`config.mk`:
```
export PLATFORM = asap7
export DESIGN_NAME = tmds_serializer
export DESIGN_NICKNAME = d
export VERILOG_FILES = /design/src/rtl/hdmi_pkg.sv /design/src/rtl/tmds_shift_lane.sv /design/src/rtl/tmds_serializer.sv
export SDC_FILE = /design/constraint.sdc
export NUM_CORES = 1
export LEC_CHECK = 0
export ABC_AREA = 1
export ABC_CLOCK_PERIOD_IN_PS = 255
export BUFFER_PORTS_ARGS = -buffer_cell BUFx2_ASAP7_75t_R
export CORE_UTILIZATION = 58
export CORNER = BC
export CTS_CLUSTER_DIAMETER = 10
export CTS_CLUSTER_SIZE = 14
export DETAILED_ROUTE_END_ITERATION = 8
export HOLD_SLACK_MARGIN = 15.0
export PLACE_DENSITY_LB_ADDON = 0.1
export SLEW_MARGIN = 20
export SYNTH_ARGS = -nofsm -noshare
export SYNTH_HDL_FRONTEND = slang
export SYNTH_HIERARCHICAL = 1
export SYNTH_MINIMUM_KEEP_SIZE = 0
export SYNTH_SLANG_ARGS = --single-unit
```
`constraint.sdc`:
```
# times in ps, capacitances in fF
create_clock -name clk -period 255 [get_ports clk]
set_clock_uncertainty 10 [all_clocks]
set_input_delay 38.25 -clock clk [delete_from_list [all_inputs] [get_ports clk]]
set_output_delay 38.25 -clock clk [all_outputs]
set_load 1 [all_outputs]
```
`src/rtl/hdmi_pkg.sv`:
```
// Shared constants and types for the TMDS serializer: symbol width, idle and
// clock-lane patterns, FSM states and the RGB symbol triple.
package hdmi_pkg;
  localparam int SYM_W = 10;
  localparam logic [SYM_W-1:0] IDLE_SYM    = 10'b1101010100;
  // Sent LSB first, so the clock lane reads 1111100000 on the wire.
  localparam logic [SYM_W-1:0] CLK_PATTERN = 10'b0000011111;
  localparam logic [3:0]       LAST_PHASE  = 4'd9;

  typedef enum logic {S_IDLE, S_RUN} state_t;

  typedef struct packed {
    logic [SYM_W-1:0] red;
    logic [SYM_W-1:0] grn;
    logic [SYM_W-1:0] blu;
  } sym_triple_t;
endpackage

```
`src/rtl/tmds_shift_lane.sv`:
```
// One serial lane: a 10-bit register that loads a symbol or shifts right,
// presenting bit 0 on the serial output.
module tmds_shift_lane
  import hdmi_pkg::*;
#(
  parameter logic [SYM_W-1:0] RESET_VAL = IDLE_SYM
) (
  input  logic             clk,
  input  logic             rst,
  input  logic             load,
  input  logic [SYM_W-1:0] load_val,
  output logic             ser
);

  logic [SYM_W-1:0] sr;

  always_ff @(posedge clk or posedge rst) begin
    if (rst)       sr <= RESET_VAL;
    else if (load) sr <= load_val;
    else           sr <= {1'b0, sr[SYM_W-1:1]};
  end

  assign ser = sr[0];

endmodule

```
`src/rtl/tmds_serializer.sv`:
```
// TMDS serializer: one-deep holding register feeding three data lanes and a
// clock lane, with idle-symbol insertion and a sticky underflow flag.
module tmds_serializer
  import hdmi_pkg::*;
(
  input  logic             clk,
  input  logic             rst,
  input  logic             i_sym_valid,
  output logic             o_sym_ready,
  input  logic [SYM_W-1:0] i_sym_red,
  input  logic [SYM_W-1:0] i_sym_grn,
  input  logic [SYM_W-1:0] i_sym_blu,
  output logic             o_ser_red,
  output logic             o_ser_grn,
  output logic             o_ser_blu,
  output logic             o_ser_clk,
  output logic [3:0]       o_bit_phase,
  output logic             o_underflow,
  input  logic             i_clr_underflow
);

  logic [3:0]  phase;
  logic        load;
  logic        accept;
  logic        hold_full;
  sym_triple_t hold;
  sym_triple_t next_sym;
  state_t      state;
  state_t      state_nxt;
  logic        uf_set;

  assign load        = (phase == LAST_PHASE);
  assign o_sym_ready = !hold_full;
  assign accept      = i_sym_valid && o_sym_ready;
  assign o_bit_phase = phase;

  always_ff @(posedge clk or posedge rst) begin
    if (rst)       phase <= '0;
    else if (load) phase <= '0;
    else           phase <= phase + 4'd1;
  end

  // Accept only happens while empty, so accept-on-load refills and stays full.
  always_ff @(posedge clk or posedge rst) begin
    if (rst)         hold_full <= 1'b0;
    else if (accept) hold_full <= 1'b1;
    else if (load)   hold_full <= 1'b0;
  end

  always_ff @(posedge clk) begin
    if (accept) hold <= '{red: i_sym_red, grn: i_sym_grn, blu: i_sym_blu};
  end

  assign next_sym = hold_full ? hold : {IDLE_SYM, IDLE_SYM, IDLE_SYM};

  always_ff @(posedge clk or posedge rst) begin
    if (rst) state <= S_IDLE;
    else     state <= state_nxt;
  end

  always_comb begin
    state_nxt = state;
    if (state == S_IDLE && load && hold_full) state_nxt = S_RUN;
  end

  always_comb begin
    uf_set = 1'b0;
    if (state == S_RUN && load && !hold_full) uf_set = 1'b1;
  end

  always_ff @(posedge clk or posedge rst) begin
    if (rst)                  o_underflow <= 1'b0;
    else if (uf_set)          o_underflow <= 1'b1;
    else if (i_clr_underflow) o_underflow <= 1'b0;
  end

  tmds_shift_lane #(.RESET_VAL(IDLE_SYM)) u_lane_red (
    .clk(clk), .rst(rst), .load(load), .load_val(next_sym.red), .ser(o_ser_red)
  );
  tmds_shift_lane #(.RESET_VAL(IDLE_SYM)) u_lane_grn (
    .clk(clk), .rst(rst), .load(load), .load_val(next_sym.grn), .ser(o_ser_grn)
  );
  tmds_shift_lane #(.RESET_VAL(IDLE_SYM)) u_lane_blu (
    .clk(clk), .rst(rst), .load(load), .load_val(next_sym.blu), .ser(o_ser_blu)
  );
  tmds_shift_lane #(.RESET_VAL(CLK_PATTERN)) u_lane_clk (
    .clk(clk), .rst(rst), .load(load), .load_val(CLK_PATTERN), .ser(o_ser_clk)
  );

endmodule

```
# [Yosys cells after proc, flatten, opt, wreduce, memory -nomap -nowiden]
# Index checks and enable logic that the tools add are counted.
# Widths: inputs -> output; s select.
[word_totals] regBits=72 inputBits=34 output_inout_bits=10
[op_classes] n_addsub=1 n_eq_ne=1 n_mux=11 n_bitwise=1 n_reduce_logical=8
[ops] operator="$mux 10" n=3
[ops] operator="$mux 30" n=1
[ops] operator="$logic_and 1x1->1" n=5
[ops] operator="$mux 1" n=5
[ops] operator="$mux 5" n=1
[ops] operator="$add 4x1->4 const B" n=1
[ops] operator="$eq 4x4->1 const B" n=1
[ops] operator="$mux 4" n=1
[ops] operator="$reduce_bool 2->1" n=2
[ops] operator="$logic_not 1->1" n=1
[ops] operator="$not 1->1" n=1

# [Longest topological paths before layout]
# Gate-level depths: netlist of run 1.
[depth] ltp_word=5 mapped_depth=6 ltp_nobuf=5

# [Modules after synthesis]
# The synthesis of run 1 kept the hierarchy.
[modules_own_cells] mod="tmds_shift_lane" instances=4 cells_per_inst=34 area_per_inst_um2=6.430
[modules_own_cells] mod="tmds_serializer" instances=1 cells_per_inst=163 area_per_inst_um2=23.386

# [Least setup slack after synthesis of run 1]
# Ideal clock, no wire load.
[synth_path] path_kind="flip-flop to flip-flop" startpoint="register phase[1] (netlist: o_bit_phase[1])" endpoint="register u_lane_blu.sr[6]" setup_ps=15.1 t_arrival_ps=172.2 required_ps=229.9 slack_ps=57.8 stages_incl_launch_ff=7 cell_sequence="DFFASRHQNx1 > AND2x2 > NAND2x1 > INVx1 > BUFx12f > BUFx12f > OAI21x1"
[synth_via] elab_chain_len=2
[synth_lines] item="from (decl)" line="tmds_serializer.sv:22" rtl="logic [3:0] phase;"
[synth_lines] item="from (signal assigned)" line="tmds_serializer.sv:40" rtl="else phase <= phase + 4'd1;"
[synth_lines] item="$eq 4x4->1" line="tmds_serializer.sv:32" rtl="assign load = (phase == LAST_PHASE);"
[synth_lines] item="named net load" line="tmds_serializer.sv:23" rtl="logic load;"
[synth_lines] item="$mux 10" line="tmds_shift_lane.sv:19" rtl="else if (load) sr <= load_val;"
[synth_lines] item="to (signal assigned)" line="tmds_shift_lane.sv:19"
[synth_lines] item="to (signal assigned)" line="tmds_shift_lane.sv:20" rtl="else sr <= {1'b0, sr[SYM_W-1:1]};"
[synth_lines] item="to (decl)" line="tmds_shift_lane.sv:15" rtl="logic [SYM_W-1:0] sr;"
# The timed path passes the listed nets, and every way through them passes these cells.
# A chain may end at the register's enable or synchronous reset.

# [Worst setup path after layout of run 1]
[layout_path] startpoint="register hold_full" endpoint="output o_sym_ready"
[layout_via] elab_chain_len=1
[layout_lines] item="from (decl)" line="tmds_serializer.sv:25" rtl="logic hold_full;"
[layout_lines] item="from (signal assigned)" line="tmds_serializer.sv:45" rtl="if (rst) hold_full <= 1'b0;"
[layout_lines] item="from (signal assigned)" line="tmds_serializer.sv:46" rtl="else if (accept) hold_full <= 1'b1;"
[layout_lines] item="from (signal assigned)" line="tmds_serializer.sv:47" rtl="else if (load) hold_full <= 1'b0;"
[layout_lines] item="$logic_not 1->1" line="tmds_serializer.sv:33" rtl="assign o_sym_ready = !hold_full;"
[layout_lines] item="to (decl)" line="tmds_serializer.sv:9" rtl="output logic o_sym_ready,"
# Every way passes these cells.

==> flow_summary.yaml, run 1 <==
setup_path:
  r2r-end: "u_lane_grn/sr[1]"
  path_class: "flip-flop to output pin"
  crit_path_end_kind: "output pin"
  r2r_start: "o_bit_phase[0]"
  slowest_stage: "DFFASRHQNx1"
  cp.arrival_ps: 165
  crit_buf_inv: 2
  crit_fanout: 17
  crit_path_start_kind: "flip-flop"
  path_cells: "BUFx3, BUFx2"
  worstPathRequired_ps: 207
  cp_top_family: "buffers and inverters"
  max_stage_delay_ps: 56
  r2r_cells: 6
  r2r_slack_ps: 50
timing:
  finalSetupViolCount: 0
  fmax_mhz: 4687
  grt_setup_unrepaired: "no"
  worstMarginPinSlew_ps: 72.99
  period_needed_ps: 213.3
  final.setup.tns_ps: 0
  period_share: 0.8366
  relSlewSlack: 0.7719
  hold_violations: 0
  final_max_slew_viol_count: 0
floorplanning:
  initial_core_util: 0.6039
  core-area_um2: 81.31
  rows: 33
  die-height_um: 11.20
  io_pins: 44
  dieArea_um2: 125.5
  die_x_um: 11.20
logic_synthesis:
  yosys_warnings: 36
  synthCells: 299
  ys_types: 21
  synth-simple-area-share: 0.2034
  synth_area_leaders: "DFFASRHQNx1 (36%), DFFHQNx1 (18%), NAND2x1 (9.4%)"
  synth-seq-area-share: 0.5410
  synth-adder-area-share: 0
  synth_top_area_cell: "DFFASRHQNx1"
  synth_top_cell_area_share: 0.3628
  synth_compound_area_frac: 0.1588
  yosys.cell_count.top_type: "NAND2x1"
  synth_ff_type: "DFFASRHQNx1"
  synthArstFlopShare: 0.6104
  synth_xor_area_frac: 0.006532
  ys_seq_elements: 77
  synth_area_um2: 49.11
  avgSynthCellArea_um2: 0.1642
  synth_commonest_cells: "NAND2x1 (53), DFFASRHQNx1 (47), NOR2x1 (47), OAI21x1 (39), DFFHQNx1 (30)"
  synth_comb_area_leader: "simple AND/OR/NAND/NOR gates"
power:
  power_density_nw_per_um2: 21430
  power_mw: 1.349
  p_leak_nw: 31.40
  ir_drop_v: 0.006030
place:
  dp_hpwl_um: 472
  io_buffers: 43
  finalWeightedCongestion: 0.5305
clock_network:
  cts_tree: "done"
  ctsLongestPathBuffers: 2
  cts_htree_levels: 3
  clock_sinks: 77
  path_clk_slew_ps: 30
  ctsResizeCount: 0
  cts-buffers-inserted: 9
  cts_root_buf: "BUFx2"
  worstSkewPairLatency_ps: 49
drt:
  ant_nets: 0
  via_per_inst: 5.499
  finalWirelength_um: 756
  drt_iter0_drc: 97
  routedWlPerCell_um: 1.348
  drt-m2-wl_um: 288
  post-route-drc-count: 0
  wl_m3_um: 377
  via_count: 3085
  wl_m4_um: 63
  drt-pass1-iter-count: 3
status:
  status: "complete, no violations"
global_routing:
  grt_pass1_vias: 3073
  gr-usage-all-layers: 0.08094
  grt_pass1_wl_um: 1321
  grt-ovfl-total: 0
  grt_start_max_net_pins: 31
hold_path:
  holdCritPathClass: "primary input to async pin"
finish:
  area_growth_pct: 28.15
  antennaDiodeCount: 0
  fin_nets: 524
  drive_above_1_share: 0.4121
job:
  drv_cap: 0
power breakdown:
| part | internal (mW) | switching [mW] |
|---|---|---|
| clock | 0.157 | 0.177 |
| combinational | 0.250 | 0.200 |
| sequential | 0.500 | 0.0636 |
| total | 0.908 | 0.440 |
flip-flops by register name (all words and copies together) (netlist names):
register and cells:
u_lane_clk/sr 10, u_lane_grn/sr 10, o_underflow 1, o_bit_phase 4, u_lane_red/sr 10, hold 30
hold_full 1, state 1, u_lane_blu/sr 10
area by class of cell:
| class | count | area (um^2) |
|---|---|---|
| well taps | 66 | 1.925 |
| repair buffers | 146 | 10.99 |
| clock inverters | 4 | 0.6124 |
| tie cells | 57 | 2.493 |
| fillers | 399 | 18.39 |
| flip-flops and latches | 77 | 26.56 |
| inverters | 16 | 0.7290 |
| multi-input cells | 183 | 18.11 |
| clock buffers | 12 | 1.502 |
how the worst max path moves through the flow:
stage,start,to,cells past startpoint
after global placement,o_bit_phase[1],u_lane_grn/sr[2],6
after global routing,hold_full,o_sym_ready,2
after CTS,hold_full,o_sym_ready,2
final,hold_full,o_sym_ready,2
after detailed placement,o_bit_phase[1],u_lane_grn/sr[1],6
after floorplan,o_bit_phase[1],u_lane_blu/sr[6],6
cell usage in the layout, fill, tap and decap left out, types with 5 or more instances in the layout:
cell type    count
TIEHIx1         52
BUFx2          147
NAND2x1         53
AND2x4           5
DFFASRHQNx1     47
DFFHQNx1        30
TIELOx1          5
NOR2x1          47
OAI21x1         39
INVx1           14
AO21x2          29
per-layer routing:
metal	global-route usage	part of all wire	vias to the layer above
M5	0.02529	0.036	0
M4	0.03799	0.083	34
M1	-	-	1258
M6	0	0	0
M2	0.1739	0.38	1658
M3	0.1608	0.50	135
M7	0	0	-
cells by family after synthesis:
logic type | Yosys count
XOR/XNOR | 2
buffers and inverters | 33
AND/OR/NAND/NOR | 110
AO/OA/AOI/OAI | 71
flip-flops | 77
other | 6
what timing repair did:
item / CTS / global route
setup buffers: 0 / 0
endpoints found under the hold margin: 78 / 12
hold buffers: 83 / 12
endpoints found under the setup margin: 0 / 0
tightest hold or removal path, stage by stage:
cell and delay, ps:
BUFx2 11, BUFx2 12, BUFx2 12, BUFx2 16, INVx1 11
stage by stage:
step | setup slack [ps] | hold slack [ps] | std cells | utilization | area, um^2
after CTS | 38.48 | 15.40 | 549 | 0.7631 | 62.05
after detailed placement | 55.89 | 24.83 | 450 | 0.6627 | 53.89
after global placement | 59.46 | 24.44 | 450 | 0.6627 | 53.89
after global routing | 35.22 | 15.57 | 561 | 0.7739 | 62.93
after floorplan | 57.75 | 24.09 | 350 | - | 51.34
final | 41.67 | 17.31 | 561 | 0.7739 | 62.93
Note: power is estimated with default switching activity, not from simulation.
==> run 2, diff against run 1 <==
- ABC_CLOCK_PERIOD_IN_PS: 255 -> 220
- clock period: 255 -> 220 ps (I/O delays scaled with it)
==> flow_summary.yaml, run 2 (synthesis gave the netlist of run 1 again) <==
drt:
  post-route-drc-count: 0
  via_per_inst: 5.494
  ant_nets: 0
  finalWirelength_um: 775
  drt_iter0_drc: 74
  routedWlPerCell_um: 1.377
  via_count: 3093
  drt-pass1-iter-count: 3
finish:
  fillCellCount: 393
  antennaDiodeCount: 0
  ff_latch_area_um2: 26.56
  fin_nets: 526
  regMostFlops: "hold"
  largest_reg_flops: 30
  final_common_cell: "BUFx2"
  final_area_um2: 62.83
  multiInputGateArea_um2: 18.11
  final_cell_mix: "BUFx2 (151), NAND2x1 (53), TIEHIx1 (52)"
  area_growth_pct: 27.94
  drive_above_1_share: 0.4145
power:
  power_density_nw_per_um2: 25570
  switching_share: 0.3115
  ir_drop_v: 0.008330
  power_mw: 1.607
  pwr-share-comb: 0.350
  p_seq_frac: 0.406
  p_int_mw: 1.106
  p_switching_mw: 0.5005
  clockPowerShare: 0.243
  p_leak_nw: 31.08
setup_path:
  r2r_cells: 6
  cp.arrival_ps: 163
  crit_path_start_kind: "flip-flop"
  r2r_start: "o_bit_phase[1]"
  r2r_slack_ps: 24
  crit_fanout: 17
  r2r-end: "u_lane_grn/sr[7]"
  worstPathRequired_ps: 177
  crit_path_end_kind: "output pin"
  path_class: "flip-flop to output pin"
job:
  drv_cap: 0
global_routing:
  grt-ovfl-total: 0
  grt_pass1_vias: 3135
  gr-usage-all-layers: 0.08297
  grt_start_max_net_pins: 38
  grt_pass1_wl_um: 1337
timing:
  worstMarginPinSlew_ps: 75.37
  holdWs_ps: 20.42
  fmax_mhz: 4852
  grt_setup_unrepaired: "no"
  hold_violations: 0
  finalSetupViolCount: 0
  final.setup.tns_ps: 0
  period_needed_ps: 206.1
  period_share: 0.9368
  relSlewSlack: 0.7645
  final_max_slew_viol_count: 0
clock_network:
  worstSkewPairLatency_ps: 47
  ctsLongestPathBuffers: 2
  clock_sinks: 77
  cts_htree_levels: 3
  ctsResizeCount: 0
  cts-buffers-inserted: 9
  cts_root_buf: "BUFx2"
  cts_tree: "done"
  post-cts-setup-buffers: 0
  path_clk_slew_ps: 28
place:
  postPlaceCellArea_um2: 53.74
  finalWeightedCongestion: 0.5567
  dp_hpwl_um: 484.9
  io_buffers: 43
floorplanning:
  initial_core_util: 0.6039
  die_x_um: 11.20
  die-height_um: 11.20
  core-area_um2: 81.31
  dieArea_um2: 125.5
  rows: 33
  io_pins: 44
status:
  status: "complete, no violations"
hold_path:
  holdCritPathClass: "flip-flop to flip-flop"
  min_to: "u_lane_clk/sr[7]"
  min_from: "u_lane_clk/sr[8]"
  hold_path_depth: 1
## run 2: cell count changes in the layout (fill, tap and decap cells not counted), sizes merged
| cell | before | now |
|---|---|---|
| BUF | 158 | 163 |
| CKINVDC | 1 | 0 |
| INV | 19 | 17 |
## run 2: what timing repair did
item,4_1_cts,5_1_grt
hold endpoints to repair,79,0
hold buffers,98,0
endpoints found under the setup margin,0,0
## run 2: power by group through the flow
stage	logic [mW]	registers [mW]	clock network, mW
after floorplan	0.408	0.662	0
after global placement	0.439	0.669	0
after detailed placement	0.446	0.669	0
after CTS	0.559	0.654	0.394
after global routing	0.593	0.659	0.407
final	0.563	0.653	0.391
## run 2: metrics by stage
stage                     worst slack [ps]  utilization  std cells
final                                13.91       0.7726        563
after global routing                 7.686       0.7726        563
after CTS                            12.10       0.7726        563
after detailed placement             34.44       0.6609        449
after global placement               35.53       0.6609        449
after floorplan                      22.75            -        350
## run 2: worst max-delay path by stage
stage	start	end	slack, ps	depth (start not counted)
floorplan	o_bit_phase[1]	u_lane_blu/sr[6]	23	6
CTS	hold_full	o_sym_ready	12	2
global route	hold_full	o_sym_ready	8	2
finish	hold_full	o_sym_ready	14	2
detailed placement	o_bit_phase[1]	u_lane_grn/sr[3]	34	6
global placement	o_bit_phase[1]	u_lane_red/sr[7]	36	6
## run 2: final cells by class
type / instances / share of cell area
repair buffers: 148 / 0.1761
well taps: 66 / 0.03063
clock inverters: 1 / 0.001392
flip-flops and latches: 77 / 0.4228
clock buffers: 15 / 0.02947
tie cells: 57 / 0.03968
inverters: 16 / 0.01160
multi-input cells: 183 / 0.2882
## run 2: routing by layer
layer | vias to the layer above | GRT usage | wire, um
M1 | 1262 | - | -
M2 | 1676 | 0.1720 | 286
M3 | 121 | 0.1748 | 403
M4 | 34 | 0.02630 | 53
M5 | 0 | 0.03237 | 30
M6 | 0 | 0 | 0
M7 | - | 0 | 0
## run 2: critical path: stages, from the launching register on
cell	delay (ps)
DFFASRHQNx1	55
BUFx3	37
BUFx2	23
==> run 3, diff against run 2 <==
- SETUP_SLACK_MARGIN: not set -> 15.0
==> flow_summary.yaml, run 3 (synthesis gave the netlist of run 1 again) <==
status:
  status: "complete, no violations"
drt:
  ant_nets: 0
  top_layer: "M5"
  drt-m2-wl_um: 287
  wl_m3_um: 403
  via_count: 3097
  finalWirelength_um: 776
  drt_iter0_drc: 74
  drt-pass1-iter-count: 3
  via_per_inst: 5.491
  routedWlPerCell_um: 1.376
  post-route-drc-count: 0
  wl_m4_um: 55
setup_path:
  worstPathRequired_ps: 252
  cp.arrival_ps: 227
  crit_buf_inv: 2
  cp_top_family: "simple AND/OR/NAND/NOR gates"
  max_stage_delay_ps: 56
  crit_fanout: 19
  cpMostUsedCell: "NAND2x1"
  slowest_stage: "DFFASRHQNx1"
  path_class: "flip-flop to flip-flop"
  crit_path_start_kind: "flip-flop"
  crit_path_end_kind: "flip-flop"
  path_cells: "AND2x2, NAND2x1, INVx2, BUFx3, NAND2x1, OAI21x1"
timing:
  final.setup.tns_ps: 0
  finalSetupViolCount: 0
  fmax_mhz: 5125
  period_share: 0.8870
  hold_violations: 0
  worstMarginPinSlew_ps: 74.76
  grt_setup_unrepaired: "no"
  final_max_slew_viol_count: 0
  relSlewSlack: 0.7664
  layout_setup_ws_ps: 24.86
  period_needed_ps: 195.1
global_routing:
  gr-usage-all-layers: 0.08297
  grt_pass1_vias: 3135
  grt_start_max_net_pins: 38
  grt-ovfl-total: 0
  grt_pass1_wl_um: 1337
finish:
  regMostFlops: "hold"
  final_cell_mix: "BUFx2 (151), NAND2x1 (53), TIEHIx1 (52)"
  final_area_um2: 62.94
  largest_reg_flops: 30
  multiInputGateArea_um2: 18.11
  final_common_cell: "BUFx2"
  drive_above_1_share: 0.4157
  area_growth_pct: 28.18
  fin_cells: 564
  fin_nets: 527
  antennaDiodeCount: 0
  fillCellCount: 392
  ff_latch_area_um2: 26.56
clock_network:
  ctsLongestPathBuffers: 2
  worstSkewPairLatency_ps: 47
  path_clk_slew_ps: 29
  cts_htree_levels: 3
  clock_sinks: 77
  cts_tree: "done"
  cts_root_buf: "BUFx2"
  cts-buffers-inserted: 9
power:
  power_density_nw_per_um2: 25570
  switching_share: 0.3115
  p_leak_nw: 31.19
  p_seq_frac: 0.405
  p_switching_mw: 0.5013
  clockPowerShare: 0.243
  p_int_mw: 1.108
  power_mw: 1.609
  pwr-share-comb: 0.352
  ir_drop_v: 0.008338
job:
  drv_cap: 0
floorplanning:
  die-height_um: 11.20
  rows: 33
  io_pins: 44
  core-area_um2: 81.31
  initial_core_util: 0.6039
  dieArea_um2: 125.5
  die_x_um: 11.20
place:
  finalWeightedCongestion: 0.5567
  place_ws_ps: 34.44
  postPlaceCellArea_um2: 53.74
  dp_hpwl_um: 484.9
  dpl.cell_count: 449
  io_buffers: 43
hold_path:
  holdCritPathClass: "flip-flop to flip-flop"
-- run 3: power by group through the flow --
stage | logic [mW] | registers, mW | clock network (mW)
3_5_place_dp | 0.446 | 0.669 | 0
2_1_floorplan | 0.408 | 0.662 | 0
6_report | 0.567 | 0.652 | 0.390
5_1_grt | 0.597 | 0.659 | 0.407
3_3_place_gp | 0.439 | 0.669 | 0
4_1_cts | 0.559 | 0.654 | 0.394
-- run 3: worst register-to-register path: cells and delay by family, from the launching register on --
kind	cells	stage delay (ps)
buffers and inverters	2	41
DFF	1	56
AOI/OAI and AO/OA	1	10
and+or+nand+nor	3	72
-- run 3: path summary, 6_finish.rpt --
check,cells past startpoint,slack (ps),startpoint,endpoint
hold reg to reg,1,20,u_lane_clk/sr[8],u_lane_clk/sr[7]
min in group asynchronous,6,27,rst,o_bit_phase[1]
max in group asynchronous,5,128,rst,u_lane_clk/sr[4]
hold / removal,1,20,u_lane_clk/sr[8],u_lane_clk/sr[7]
setup reg to reg,6,25,o_bit_phase[1],u_lane_blu/sr[7]
setup / recovery,6,25,o_bit_phase[1],u_lane_blu/sr[7]
-- run 3: area by class of cell --
type | instances | share of cell area
clock buffers | 15 | 0.02942
clock inverters | 1 | 0.001390
inverters | 16 | 0.01158
multi-input cells | 183 | 0.2877
flip-flops and latches | 77 | 0.4221
well taps | 66 | 0.03058
tie cells | 57 | 0.03961
repair buffers | 149 | 0.1777
-- run 3: timing repair --
item                                   in CTS  in global routing
setup buffers                               0                  1
endpoints found under the hold margin      79                  0
hold buffers                               98                  0
resized for setup                           1                  0
setup endpoints to repair                   1                  1
-- run 3: layer usage --
metal / track usage / up-vias
M4: 0.02630 / 34
M2: 0.1720 / 1676
M7: 0 / -
M1: - / 1264
M5: 0.03237 / 0
M3: 0.1748 / 123
M6: 0 / 0
-- run 3: stage by stage --
step	hold slack (ps)	utilization
2_1_floorplan	20.44	-
3_3_place_gp	24.37	0.6609
3_5_place_dp	24.89	0.6609
4_1_cts	21.10	0.7730
5_1_grt	20.57	0.7741
6_report	20.41	0.7741
